File: src/rtl/vga_timing_ctrl.sv
// VGA raster timing generator with an 8-bit CPU register window and vblank/scanline interrupts.
// Optional feature macro: SCANLINE_IRQ_EN enables LINE_LO/LINE_HI, LINE_PEND and LINE_EN.
module vga_timing_ctrl #(
   parameter int unsigned CLK_DIV   = 4,
   parameter int unsigned H_VISIBLE = 640,
   parameter int unsigned H_FRONT   = 16,
   parameter int unsigned H_SYNC    = 96,
   parameter int unsigned H_BACK    = 48,
   parameter int unsigned V_VISIBLE = 480,
   parameter int unsigned V_FRONT   = 10,
   parameter int unsigned V_SYNC    = 2,
   parameter int unsigned V_BACK    = 33,
   parameter bit          HS_POL    = 1'b0,
   parameter bit          VS_POL    = 1'b0
) (
   input  logic        CLK100MHz,
   input  logic        rst,
   input  logic [7:0]  data_in,
   output logic [7:0]  data_out,
   input  logic [3:0]  addr,
   input  logic        rw,
   input  logic        cs_n,
   output logic        pix_en,
   output logic [10:0] hcount,
   output logic [10:0] vcount,
   output logic        visible,
   output logic        vga_hs,
   output logic        vga_vs,
   output logic        frame_start,
   output logic        irq
);

   localparam int unsigned H_TOTAL  = H_VISIBLE + H_FRONT + H_SYNC + H_BACK;
   localparam int unsigned V_TOTAL  = V_VISIBLE + V_FRONT + V_SYNC + V_BACK;
   localparam int unsigned CW       = 11;
   localparam int unsigned DW       = (CLK_DIV > 2) ? $clog2(CLK_DIV) : 1;
   localparam int unsigned HS_START = H_VISIBLE + H_FRONT;
   localparam int unsigned HS_END   = HS_START + H_SYNC;
   localparam int unsigned VS_START = V_VISIBLE + V_FRONT;
   localparam int unsigned VS_END   = VS_START + V_SYNC;

   localparam logic [DW-1:0] DIV_LAST = DW'(CLK_DIV - 1);
   localparam logic [DW-1:0] DIV_PRE  = DW'(CLK_DIV - 2);

   localparam logic [3:0] A_LINE_LO = 4'd0;
   localparam logic [3:0] A_LINE_HI = 4'd1;
   localparam logic [3:0] A_CTRL    = 4'd2;
   localparam logic [3:0] A_STATUS  = 4'd3;
   localparam logic [3:0] A_VCNT_LO = 4'd4;
   localparam logic [3:0] A_VCNT_HI = 4'd5;

   if (CLK_DIV < 2 || H_TOTAL > 2048 || V_TOTAL > 2048) begin : g_param_check
      $error("vga_timing_ctrl: CLK_DIV must be >= 2 and H/V totals must be <= 2048");
   end

   logic [DW-1:0] div_q;
   logic [CW-1:0] h_nxt;
   logic [CW-1:0] v_nxt;
   logic          h_wrap;
   logic          v_wrap;
   logic          line_start;
   logic          frame_wrap;
   logic          vis_nxt;
   logic          hs_act;
   logic          vs_act;
   logic          fs_pend_q;

   logic          cs_q;
   logic          access;
   logic          wr_en;
   logic          rd_pend_q;
   logic [3:0]    rd_addr_q;
   logic [1:0]    ctrl_q;
   logic [1:0]    status_q;
   logic [1:0]    status_set;
   logic [1:0]    status_clr;
   logic [7:0]    line_lo_q;
   logic [2:0]    line_hi_q;
   logic [7:0]    rd_data;

`ifdef SCANLINE_IRQ_EN
   localparam logic [1:0] FLAG_MASK = 2'b11;

   // Scanline compare value, written over the bus
   always_ff @(posedge CLK100MHz or negedge rst) begin
      if (!rst) begin
         line_lo_q <= '0;
         line_hi_q <= '0;
      end else if (wr_en) begin
         if (addr == A_LINE_LO) line_lo_q <= data_in;
         if (addr == A_LINE_HI) line_hi_q <= data_in[2:0];
      end
   end
`else
   localparam logic [1:0] FLAG_MASK = 2'b01;
   logic unused_data;

   assign line_lo_q   = '0;
   assign line_hi_q   = '0;
   assign unused_data = ^data_in[7:2];
`endif

   // Next raster position and its decode; everything is registered from this
   always_comb begin
      h_wrap     = (hcount == CW'(H_TOTAL - 1));
      v_wrap     = (vcount == CW'(V_TOTAL - 1));
      line_start = pix_en & h_wrap;
      frame_wrap = line_start & v_wrap;
      h_nxt      = hcount;
      v_nxt      = vcount;
      if (pix_en)     h_nxt = h_wrap ? '0 : hcount + CW'(1);
      if (line_start) v_nxt = v_wrap ? '0 : vcount + CW'(1);
      vis_nxt = (32'(h_nxt) < H_VISIBLE) && (32'(v_nxt) < V_VISIBLE);
      hs_act  = (32'(h_nxt) >= HS_START) && (32'(h_nxt) < HS_END);
      vs_act  = (32'(v_nxt) >= VS_START) && (32'(v_nxt) < VS_END);
   end

   always_ff @(posedge CLK100MHz or negedge rst) begin
      if (!rst) begin
         div_q       <= '0;
         pix_en      <= 1'b0;
         hcount      <= '0;
         vcount      <= '0;
         visible     <= 1'b1;
         vga_hs      <= ~HS_POL;
         vga_vs      <= ~VS_POL;
         fs_pend_q   <= 1'b0;
         frame_start <= 1'b0;
      end else begin
         div_q       <= (div_q == DIV_LAST) ? '0 : div_q + DW'(1);
         pix_en      <= (div_q == DIV_PRE);
         hcount      <= h_nxt;
         vcount      <= v_nxt;
         visible     <= vis_nxt;
         vga_hs      <= hs_act ? HS_POL : ~HS_POL;
         vga_vs      <= vs_act ? VS_POL : ~VS_POL;
         fs_pend_q   <= frame_wrap;
         frame_start <= fs_pend_q;
      end
   end

   // Bus decode: one access per falling edge of the sampled chip select
   always_comb begin
      access        = cs_q & ~cs_n;
      wr_en         = access & ~rw;
      status_clr    = (wr_en && addr == A_STATUS) ? data_in[1:0] : 2'b00;
      status_set    = 2'b00;
      status_set[0] = line_start && (32'(v_nxt) == V_VISIBLE);
      status_set[1] = line_start && (v_nxt == {line_hi_q, line_lo_q});
      status_set    = status_set & FLAG_MASK;
      case (rd_addr_q)
         A_LINE_LO: rd_data = line_lo_q;
         A_LINE_HI: rd_data = {5'b0, line_hi_q};
         A_CTRL:    rd_data = {6'b0, ctrl_q};
         A_STATUS:  rd_data = {6'b0, status_q};
         A_VCNT_LO: rd_data = vcount[7:0];
         A_VCNT_HI: rd_data = {5'b0, vcount[10:8]};
         default:   rd_data = 8'h00;
      endcase
   end

   // Register file, W1C status (set beats clear) and interrupt
   always_ff @(posedge CLK100MHz or negedge rst) begin
      if (!rst) begin
         cs_q      <= 1'b1;
         rd_pend_q <= 1'b0;
         rd_addr_q <= '0;
         ctrl_q    <= '0;
         status_q  <= '0;
         irq       <= 1'b0;
         data_out  <= '0;
      end else begin
         cs_q      <= cs_n;
         rd_pend_q <= access & rw;
         if (access) rd_addr_q <= addr;
         if (wr_en && addr == A_CTRL) ctrl_q <= data_in[1:0] & FLAG_MASK;
         status_q  <= (status_q & ~status_clr) | status_set;
         irq       <= |(status_q & ctrl_q);
         if (cs_n)           data_out <= 8'h00;
         else if (rd_pend_q) data_out <= rd_data;
      end
   end

endmodule

File: config.mk
export PLATFORM = asap7
export DESIGN_NAME = vga_timing_ctrl
export DESIGN_NICKNAME = d
export VERILOG_FILES = /design/src/rtl/vga_timing_ctrl.sv
export SDC_FILE = /design/constraint.sdc
export NUM_CORES = 1
export LEC_CHECK = 0
export ABC_AREA = 1
export BUFFER_PORTS_ARGS = -buffer_cell BUFx2_ASAP7_75t_R
export CAP_MARGIN = 20
export CORE_MARGIN = 1.5
export CORE_UTILIZATION = 38
export CORNER = TC
export DETAILED_ROUTE_END_ITERATION = 8
export PLACE_DENSITY = 0.58
export SKIP_CTS_REPAIR_TIMING = 1
export SYNTH_ARGS = -nofsm -noshare
export SYNTH_HDL_FRONTEND = slang
export SYNTH_SLANG_ARGS = --single-unit
File: constraint.sdc
# times in ps, capacitances in fF
create_clock -name CLK100MHz -period 757 [get_ports CLK100MHz]
set_input_delay 75.7 -clock CLK100MHz [delete_from_list [all_inputs] [get_ports CLK100MHz]]
set_output_delay 75.7 -clock CLK100MHz [all_outputs]
set_load 1 [all_outputs]
Word level (Yosys, flattened, before mapping)
Cells that the tools add are included.
- flip-flop bits (word level): 48
- bits of input ports: 16
- output and inout port bits: 36
- add/subtract/negate cells: 3
- order comparisons: 6
- equality and inequality tests: 11
- mux-type cells: 11
- bitwise gates (word level): 11
- reduce and logical (&&, ||, !) cells: 8
- operators by type and width (cell ; count):
    $mux 11 ; 4
    $pmux 8 s4 ; 1
    $add 11x1->11 const B ; 2
    $eq 11x10->1 const B ; 2
    $lt 11x10->1 const B ; 2
    $lt 11x9->1 const B ; 2
    $eq 4x2->1 const B ; 4
    $mux 8 ; 2
    $eq 11x9->1 const B ; 1
    $ge 11x10->1 const B ; 1
    $ge 11x9->1 const B ; 1
    $eq 4x3->1 const B ; 2
    $logic_and 1x1->1 ; 6
    $and 1x1->1 ; 5
    $eq 2x2->1 const B ; 2
    $mux 2 ; 2
    $add 2x1->2 const B ; 1
    $and 2x1->2 ; 1
    $and 2x2->2 ; 1
    $mux 1 ; 2
    $not 1->1 ; 2
    $not 2->2 ; 1
    $or 2x1->2 ; 1
    $reduce_bool 2->1 ; 1
    $reduce_or 2->1 ; 1

Depth between registers and ports, before layout
Gate-level depths: netlist of run 1.
- depth after elaboration: 8
- mapped depth: 12
- gate-level depth less buffers: 12

Worst setup path before layout of run 1
OpenSTA, ideal clock, no wires.
- path type: register to register
- start: reg vcount[1]
- end: reg vga_vs
- library setup time: 20.6 ps
- arrival: 270.2 ps
- required time: 736.4 ps
- slack: 466.2 ps
- cell stages (with the launch flop): 11
- path buffers: 0
- clock period less this slack: 290.8 ps
- path through: DFFASRHQNx1 -> NOR2x1 -> NAND2x2 -> NOR2x2 -> NAND3x1 -> INVx1 -> AOI21x1 -> NOR2x1 -> NAND2x1 -> INVx1 -> NAND2x2
- word-level cells in the longest chain between the ends: 6
- elaborated cells between the ends (all ways): 8
- ends and longest elaborated chain (element ; RTL line ; source):
    start: declaration ; 25 ; output logic [10:0] vcount,
    start signal: assignment ; 133 ; vcount <= v_nxt;
    $add 11x1->11 / $eq 11x10->1 (equally long branches) ; 112, 106 ;
    $mux 11 ; 112 ; if (line_start) v_nxt = v_wrap ? '0 : vcount + CW'(1);
    $mux 11 * ; 112 ;
    $ge 11x9->1 / $lt 11x9->1 (equally long branches) ; 115 ; vs_act = (32'(v_nxt) >= VS_START) && (32'(v_nxt) < VS_END);
    $logic_and 1x1->1 * ; 115 ;
    $mux 1 * ; 136 ; vga_vs <= vs_act ? VS_POL : ~VS_POL;
    end signal: assignment ; 126 ; vga_vs <= ~VS_POL;
    end signal: assignment ; 136 ;
    end: declaration ; 28 ; output logic vga_vs,
Every way passes the cells marked *; elsewhere a longest branch is shown, timed or not.
A chain may end at the register's enable or synchronous reset.

Worst setup path after layout of run 1
- start: reg vcount[0]
- end: reg vga_vs
The elaborated chain is that of the path after synthesis.

==> results of run 1 <==
-- cell type report --
type,count,area [um2],share of cell area
tie,48,2.10,0.0416
clock inverter,3,0.277,0.00549
multi-input combinational,191,20.9,0.414
sequential,48,18.2,0.360
inverter,63,3.06,0.0606
clock buffer,5,0.365,0.00722
tap,76,2.22,0.0439
timing repair buffer,46,3.37,0.0667
-- layer usage --
metal	wire (um)	part of all wire	vias up	GRT usage
M1	-	-	1090	-
M3	366	0.47	113	0.105
M7	0	0	-	0
M2	324	0.41	1509	0.124
M4	61	0.078	22	0.0188
M6	0	0	0	0
M5	28	0.036	0	0.0151
-- power breakdown --
| part | internal [W] | switching (W) |
|---|---|---|
| sequential | 0.0000501 | 0.00000205 |
| combinational | 0.00000400 | 0.00000670 |
| clock | 0.00000916 | 0.0000267 |
| total | 0.0000632 | 0.0000355 |
-- critical path, stage by stage, from the launching register on --
cell	delay, ps
DFFASRHQNx1	90
NOR2x1	38
NAND2x2	32
NOR2x2	21
NAND3x1	21
INVx1	15
AOI21x1	14
NOR2x1	25
NAND2x1	22
INVx1	16
NAND2x2	14
-- final timing paths --
path | from | end | slack [ps] | cells after the start
worst max register to register | vcount[0] | vga_vs | 428 | 10
max in group asynchronous | rst | vga_vs | 626 | 2
worst max-delay path | vcount[0] | vga_vs | 428 | 10
worst min-delay path | cs_n | cs_q | 13 | 1
worst min register to register | fs_pend_q | frame_start | 44 | 1
min in group asynchronous | rst | data_out[7] | 44 | 2
-- state kept, by name (all words and copies together) (netlist names) --
register     count
fs_pend_q        1
cs_q             1
rd_addr_q        4
vcount          11
visible          1
irq              1
pix_en           1
frame_start      1
vga_vs           1
div_q            2
rd_pend_q        1
data_out         8
status_q         2
vga_hs           1
hcount          11
ctrl_q           1
-- placed cells by master, fill, tap and decap left out, types with 3 or more instances in the layout --
cell | netlist | final
BUFx2 | 2 | 50
DFFASRHQNx1 | 48 | 48
AND2x2 | 14 | 14
INVx1 | 50 | 50
AO21x1 | 10 | 10
NAND3x1 | 6 | 6
AO32x1 | 5 | 5
NOR3x1 | 7 | 7
AND3x1 | 11 | 11
AND4x1 | 4 | 4
NOR2x1 | 47 | 47
XOR2x2 | 10 | 10
INVx4 | 4 | 4
OAI21x1 | 10 | 10
AO22x1 | 3 | 3
TIEHIx1 | 1 | 48
NOR2x2 | 9 | 9
NAND2x1 | 27 | 27
AOI21x1 | 7 | 7
OR3x1 | 3 | 3
INVx2 | 9 | 9
NAND2x2 | 10 | 10
-- kinds of logic after synthesis --
group | count (synthesis) | share of synthesized area
other cells | 1 | 0.00102
simple gates | 142 | 0.348
compound gates | 39 | 0.101
buf+inv | 72 | 0.0914
flops | 48 | 0.422
xor+xnor | 10 | 0.0372
-- per-stage QoR --
stage / hold slack, ps / setup slack, ps / area (um2)
2_1_floorplan: 46.6 / 466 / 45.1
3_3_place_gp: 46.7 / 430 / 49.8
3_5_place_dp: 47.1 / 431 / 49.8
4_1_cts: 12.4 / 426 / 50.5
5_1_grt: 8.47 / 413 / 50.5
6_report: 12.6 / 428 / 50.5
==> metrics.yaml, run 1 <==
status: "completed"
syn_area_um2: 43.1
cp_max_fo: 6
drc: 0
crit_type: "flop to flop"
overflow: 0
rsz0062_at_grt: "false"
synth-seq-area-share: 0.422
cts_tree: "done"
path_clk_slew_ps: 51
grt_use_total: 0.0539
cellLeakagePower_nw: 37.3
hold_viol_final: 0
grt_pass1_wl_um: 1280
worst_ir_drop_vdd_uv: 930
hold_class: "input pin to flop"
totalWireLength_um: 781
viasPerCell: 5.70
cp-end-kind: "flop"
port_buffers: 45
fin_cells: 480
drive_above_1_share: 0.285
cp-start-kind: "flop"
first_iter_violations: 45
diodes: 0
cts_htree_levels: 2
placed_cells: 472
cts_sinks: 48
tightest_slew_ps: 158
fmax_ghz: 3.04
syn_area_per_cell_um2: 0.138
fin_util: 0.465
ys_ff_latch: 48
synth_most_common_cell: "INVx1"
clock_path_buffers: 2
p_total_w: 0.0000987
cp.arrival_ps: 371
die_y_um: 13.6
grt_pass1_vias: 2608
nNetsFinal: 419
cts_root_buf: "BUFx2"
clock_latency_ps: 61
start_util: 0.397
slew_headroom: 0.506
synth_ff_type: "DFFASRHQNx1"
cp.required_ps: 799
gp_congestion: 0.522
power_density_mw_per_mm2: 1960
dieArea_um2: 186
coreArea_um2: 109
netlist_top_cells_count: "INVx1, DFFASRHQNx1, NOR2x1"
vias: 2734
dpl.hpwl_um: 628
max_cap_viol_count: 0
synth_cell_types: 29
cts_buffers: 5
fin_crit_ps: 329
ant_nets: 0
grt_start_max_net_pins: 49
post_drt_wl_per_cell_um: 1.63
fp.dieW_um: 13.6
synthTopCellsByArea: "DFFASRHQNx1, NOR2x1, NAND2x1"
fillers: 601
syn-instance-count: 312
finalSetupViolations: 0
first_pass_iters: 4
tns_ps: 0
drv_slew: 0
synth_top_area_cell: "DFFASRHQNx1"
finClkSkew_ps: 8.75
synth_top_area_frac: 0.422
yosys_warnings: 1
synthArstFlopShare: 1.00
num_io_pins: 52
syn_to_final_growth_pct: 17.2
rows: 38
period_share: 0.435
Note: power is estimated with default switching activity, not from simulation.
==> run 2: changes to the inputs <==
==> constraint.sdc (replaced) <==
# times in ps, capacitances in fF
create_clock -name CLK100MHz -period 331 [get_ports CLK100MHz]
set_input_delay 33.1 -clock CLK100MHz [delete_from_list [all_inputs] [get_ports CLK100MHz]]
set_output_delay 33.1 -clock CLK100MHz [all_outputs]
set_load 1 [all_outputs]
==> run 2 against run 1 <==
  * Design area rose by 3.3%
  * Global-route usage is essentially flat
  * Fmax is 4.4% higher
  * Via count up 2.5%
  * Final cell count is 4.2% higher
  * Sequential share of layout area shrank 1.2 points
  * Non-clock buffer count rose by 21
  * Critical endpoint unchanged
==> metrics.yaml, run 2 (synthesis gave the netlist of run 1 again) <==
fin_area_um2: 52.2  # was 50.5 um2
wl_m2_um: 333  # was 324 um
cts_htree_levels: 2  # unchanged
regToRegEndpoint: "vga_vs"  # unchanged
clock_latency_ps: 57  # was 61 ps
viasPerCell: 5.60  # was 5.70
cp.arrival_ps: 356  # was 371 ps
cp-endpoint: "vga_vs"  # unchanged
final_common_cell: "BUFx2"
seqPwrFrac: 0.523  # was 0.528
hold_slack_ps: 5.93  # was 12.6 ps
cp-start-kind: "flop"  # unchanged
ff2ff_setup_slack_ps: 16  # was 428 ps
post_dp_cell_area_um2: 50.7  # was 49.8 um2
cts_root_buf: "BUFx2"  # unchanged
p_switching_w: 0.0000748  # was 0.0000355 W
swShare: 0.328  # was 0.359
totalWireLength_um: 794  # was 781 um
start_util: 0.397  # unchanged
overflow: 0  # unchanged
cts_tree: "done"  # unchanged
tns_ps: 0  # unchanged
final_cell_mix: "BUFx2, INVx1, DFFASRHQNx1, TIEHIx1, NOR2x1"  # was INVx1, BUFx2, DFFASRHQNx1, TIEHIx1, NOR2x1
first_pass_iters: 2  # was 4
ant_nets: 0  # unchanged
p_int_w: 0.000153  # was 0.0000632 W
critPathLaunch: "hcount[7]"  # was vcount[0]
num_io_pins: 52  # unchanged
fin_crit_ps: 315  # was 329 ps
topRoutingLayerUsed: "M5"  # unchanged
p_clk_frac: 0.359  # was 0.364
nNetsFinal: 440  # was 419
finClkSkew_ps: 6.82  # was 8.75 ps
hold_viol_final: 0  # unchanged
finalSetupViolations: 0  # unchanged
status: "completed"  # unchanged
drc: 0  # unchanged
coreArea_um2: 109  # unchanged
clock_path_buffers: 2  # unchanged
diodes: 0  # unchanged
drv_slew: 0  # unchanged
tightest_slew_ps: 133  # was 158 ps
combPwrFrac: 0.118  # was 0.109
cts_sinks: 48  # unchanged
dpl.hpwl_um: 652  # was 628 um
rr_startpoint: "hcount[7]"  # was vcount[0]
max_cap_viol_count: 0  # unchanged
grt_pass1_vias: 2716  # was 2608
first_iter_violations: 51  # was 45
hold_class: "input pin to flop"  # unchanged
dieArea_um2: 186  # unchanged
fillers: 626  # was 601
rsz0062_at_grt: "false"  # unchanged
syn_to_final_growth_pct: 21.1  # was 17.2%
rr_worst_depth: 11  # was 10
wl_m4_um: 58  # was 61 um
rows: 38  # unchanged
cp_max_fo: 10  # was 6
min_path_cells: 3  # was 1
top_regs: "hcount x11, vcount x11, data_out x8"  # unchanged
vias: 2801  # was 2734
fp.dieW_um: 13.6  # unchanged
grt_pass1_wl_um: 1290  # was 1280 um
wl_m3_um: 377  # was 366 um
port_buffers: 45  # unchanged
cp-end-kind: "flop"  # unchanged
worst_ir_drop_vdd_uv: 2120  # was 930 uV
grt_use_total: 0.0543  # was 0.0539
die_y_um: 13.6  # unchanged
period_share: 0.952  # was 0.435
grt_start_max_net_pins: 28  # was 49
crit_type: "flop to flop"  # unchanged
post_drt_wl_per_cell_um: 1.59  # was 1.63 um
cp.required_ps: 372  # was 799 ps
path_clk_slew_ps: 44  # was 51 ps
slew_headroom: 0.586  # was 0.506
fmax_ghz: 3.17  # was 3.04 GHz
drive_above_1_share: 0.318  # was 0.285
cellLeakagePower_nw: 40.0  # was 37.3 nW
cts_buffers: 5  # unchanged
power_density_mw_per_mm2: 4370  # was 1960 mW/mm2
gp_congestion: 0.519  # was 0.522
-- run 2: power groups by stage --
stage               combinational (W)  sequential [W]  clock (W)
floorplan                   0.0000161        0.000123          0
global placement            0.0000248        0.000124          0
detailed placement          0.0000249        0.000124          0
CTS                         0.0000250        0.000119  0.0000849
global route                0.0000291        0.000120  0.0000900
finish                      0.0000270        0.000119  0.0000818
-- run 2: per-layer routing --
layer,global-route usage,vias up
M7,0,-
M6,0,0
M5,0.0133,0
M4,0.0206,18
M3,0.108,97
M2,0.123,1555
M1,-,1131
-- run 2: stage by stage --
stage | total power, W | setup WS [ps] | cells | util
after global placement | 0.000148 | 24.2 | 482 | 0.467
after detailed placement | 0.000149 | 22.2 | 482 | 0.467
after floorplan | 0.000139 | 40.2 | 359 | -
after global routing | 0.000239 | 5.15 | 500 | 0.480
after CTS | 0.000229 | 13.9 | 489 | 0.473
final | 0.000228 | 15.8 | 500 | 0.480
-- run 2: cell type report --
class | count | area, um2 | share of cell area
clock buffer | 6 | 0.539 | 0.0103
sequential | 48 | 18.2 | 0.349
tap | 76 | 2.22 | 0.0425
timing repair buffer | 67 | 5.04 | 0.0967
tie | 48 | 2.10 | 0.0402
multi-input combinational | 191 | 20.9 | 0.401
inverter | 63 | 3.06 | 0.0587
clock inverter | 1 | 0.102 | 0.00196
-- run 2: how the worst min path moves through the flow --
stage	from	endpoint	slack, ps
after CTS	cs_n	cs_q	-26
final	rw	rd_pend_q	6
after detailed placement	cs_n	cs_q	45
after global placement	cs_n	cs_q	45
after global routing	rw	rd_pend_q	0.6
after floorplan	rst	cs_q	6
-- run 2: worst max-delay path, stage by stage (launching register included) --
cell and delay [ps]:
DFFASRHQNx1 85, NAND2x2 31, NOR2x1 18, NAND2x1 19
NOR2x2 32, NAND2x2 26, NAND2x2 15, INVx4 9
NOR2x1 10, NAND2x1 23, NOR2x2 16, NAND2x2 11
==> run 3: changes to the inputs <==
--- a/config.mk
+++ b/config.mk
@@ -12,7 +12,6 @@
 export CORE_UTILIZATION = 38
 export CORNER = TC
 export DETAILED_ROUTE_END_ITERATION = 8
-export PLACE_DENSITY = 0.58
 export SKIP_CTS_REPAIR_TIMING = 1
 export SYNTH_ARGS = -nofsm -noshare
 export SYNTH_HDL_FRONTEND = slang
==> run 3 against run 2 <==
  * Design area grew 0.56%
  * Critical path depth is the same
  * Sequential share of layout area shrank 0.19 points
  * Global-route usage shrank 0.18 points
  * Clock-buffer cell count is the same
  * Non-clock buffer count grew 2
  * First-iteration DRC count grew 25%
  * Highest routed layer unchanged
  * Fmax shrank 0.22%
  * Hold slack lost 2.4 ps
  * Largest power group unchanged
  * Critical path type unchanged
  * Sequential power is essentially flat
==> metrics.yaml, run 3 (synthesis gave the netlist of run 1 again) <==
diodes: 0  # unchanged
tightest_slew_ps: 130  # was 133 ps
status: "completed"  # unchanged
cp.required_ps: 372  # about the same
cellLeakagePower_nw: 40.5  # was 40.0 nW
fp.dieW_um: 13.6  # unchanged
cp-endpoint: "vga_vs"  # unchanged
port_buffers: 45  # unchanged
fmax_ghz: 3.17  # about the same
num_io_pins: 52  # unchanged
nNetsFinal: 442  # was 440
cp_max_fo: 10  # unchanged
final_common_cell: "BUFx2"  # unchanged
first_iter_violations: 64  # was 51
rows: 38  # unchanged
regToRegEndpoint: "vga_vs"  # unchanged
grt_start_max_net_pins: 29  # was 28
swShare: 0.333  # was 0.328
crit_type: "flop to flop"  # unchanged
fin_crit_ps: 316  # was 315 ps
drv_slew: 0  # unchanged
finClkSkew_ps: 7.40  # was 6.82 ps
gp_congestion: 0.529  # was 0.519
slew_headroom: 0.595  # was 0.586
hold_class: "input pin to asynchronous set/reset pin"  # was input pin to flop
drive_above_1_share: 0.323  # was 0.318
final_cell_mix: "BUFx2, INVx1, DFFASRHQNx1, TIEHIx1, NOR2x1"  # unchanged
cts_buffers: 5  # unchanged
power_density_mw_per_mm2: 4480  # was 4370 mW/mm2
post_dp_cell_area_um2: 50.8  # was 50.7 um2
grt_pass1_wl_um: 1250  # was 1290 um
drc: 0  # unchanged
p_clk_frac: 0.376  # was 0.359
rsz0062_at_grt: "false"  # unchanged
first_pass_iters: 2  # unchanged
p_switching_w: 0.0000782  # was 0.0000748 W
cp.arrival_ps: 357  # was 356 ps
critPathLaunch: "hcount[7]"  # unchanged
finalSetupViolations: 0  # unchanged
grt_use_total: 0.0525  # was 0.0543
period_share: 0.954  # was 0.952
tns_ps: 0  # unchanged
cp-start-kind: "flop"  # unchanged
fin_area_um2: 52.5  # was 52.2 um2
clock_path_buffers: 2  # unchanged
dpl.hpwl_um: 643  # was 652 um
cts_root_buf: "BUFx2"  # unchanged
viasPerCell: 5.68  # was 5.60
ant_nets: 0  # unchanged
cts_htree_levels: 2  # unchanged
path_clk_slew_ps: 46  # was 44 ps
cp-end-kind: "flop"  # unchanged
grt_pass1_vias: 2713  # was 2716
p_int_w: 0.000157  # was 0.000153 W
cts_sinks: 48  # unchanged
cts_tree: "done"  # unchanged
combPwrFrac: 0.116  # was 0.118
syn_to_final_growth_pct: 21.8  # was 21.1%
rr_worst_depth: 11  # unchanged
start_util: 0.397  # unchanged
hold_viol_final: 0  # unchanged
coreArea_um2: 109  # unchanged
overflow: 0  # unchanged
top_regs: "hcount x11, vcount x11, data_out x8"  # unchanged
worst_ir_drop_vdd_uv: 2130  # was 2120 uV
vias: 2858  # was 2801
fillers: 628  # was 626
max_cap_viol_count: 0  # unchanged
ff2ff_setup_slack_ps: 15  # was 16 ps
totalWireLength_um: 785  # was 794 um
die_y_um: 13.6  # unchanged
clock_latency_ps: 59  # was 57 ps
seqPwrFrac: 0.507  # was 0.523
dieArea_um2: 186  # unchanged
rr_startpoint: "hcount[7]"  # unchanged
post_drt_wl_per_cell_um: 1.56  # was 1.59 um
## run 3: cell count changes in the layout (fill, tap and decap cells not counted), sizes merged
cell	previous run	this run
INV	64	65
BUF	73	75
## run 3: cell type report
cell class	instances	area [um2]	share of cell area
multi-input cells	191	20.9	0.399
flip-flops and latches	48	18.2	0.347
repair buffers	69	5.25	0.100
inverters	63	3.06	0.0584
well taps	76	2.22	0.0422
tie cells	48	2.10	0.0400
clock buffers	6	0.569	0.0108
clock inverters	2	0.160	0.00306
## run 3: critical path, cell delays in order (launching register included)
cell         delay [ps]
DFFASRHQNx1          86
NAND2x2              31
NOR2x1               18
NAND2x1              19
NOR2x2               32
NAND2x2              26
NAND2x2              15
INVx4                 9
NOR2x1               10
NAND2x1              23
NOR2x2               16
NAND2x2              11
## run 3: power groups by stage
stage	clock network, W	registers (W)	logic, W
floorplan	0	0.000123	0.0000161
global placement	0	0.000124	0.0000247
detailed placement	0	0.000124	0.0000249
CTS	0.0000913	0.000119	0.0000249
global route	0.0000968	0.000120	0.0000295
finish	0.0000885	0.000119	0.0000273
## run 3: routing by layer
metal	track usage	part of all wire	wire [um]
M2	0.119	0.41	325
M3	0.105	0.48	377
M4	0.0197	0.079	62
M5	0.0120	0.025	20
M6	0	0	0
M7	0	0	0
## run 3: per-stage QoR
| stage | total power [W] | util | setup WS (ps) | hold slack [ps] | instances |
|---|---|---|---|---|---|
| after floorplan | 0.000139 | - | 40.2 | 6.43 | 359 |
| after global placement | 0.000148 | 0.468 | 24.1 | 45.2 | 482 |
| after detailed placement | 0.000148 | 0.468 | 23.0 | 45.4 | 482 |
| after CTS | 0.000235 | 0.474 | 15.3 | -28.3 | 490 |
| after global routing | 0.000246 | 0.483 | 5.65 | 0.588 | 503 |
| final | 0.000235 | 0.483 | 15.1 | 3.49 | 503 |
## run 3: worst min-delay path by stage
stage	slack [ps]	to	from	depth (start not counted)
4_1_cts	-28	cs_q	cs_n	1
3_5_place_dp	45	cs_q	cs_n	1
6_report	3	frame_start	rst	2
3_3_place_gp	45	cs_q	cs_n	1
5_1_grt	0.6	ctrl_q[0]	data_in[0]	3
2_1_floorplan	6	cs_q	rst	0
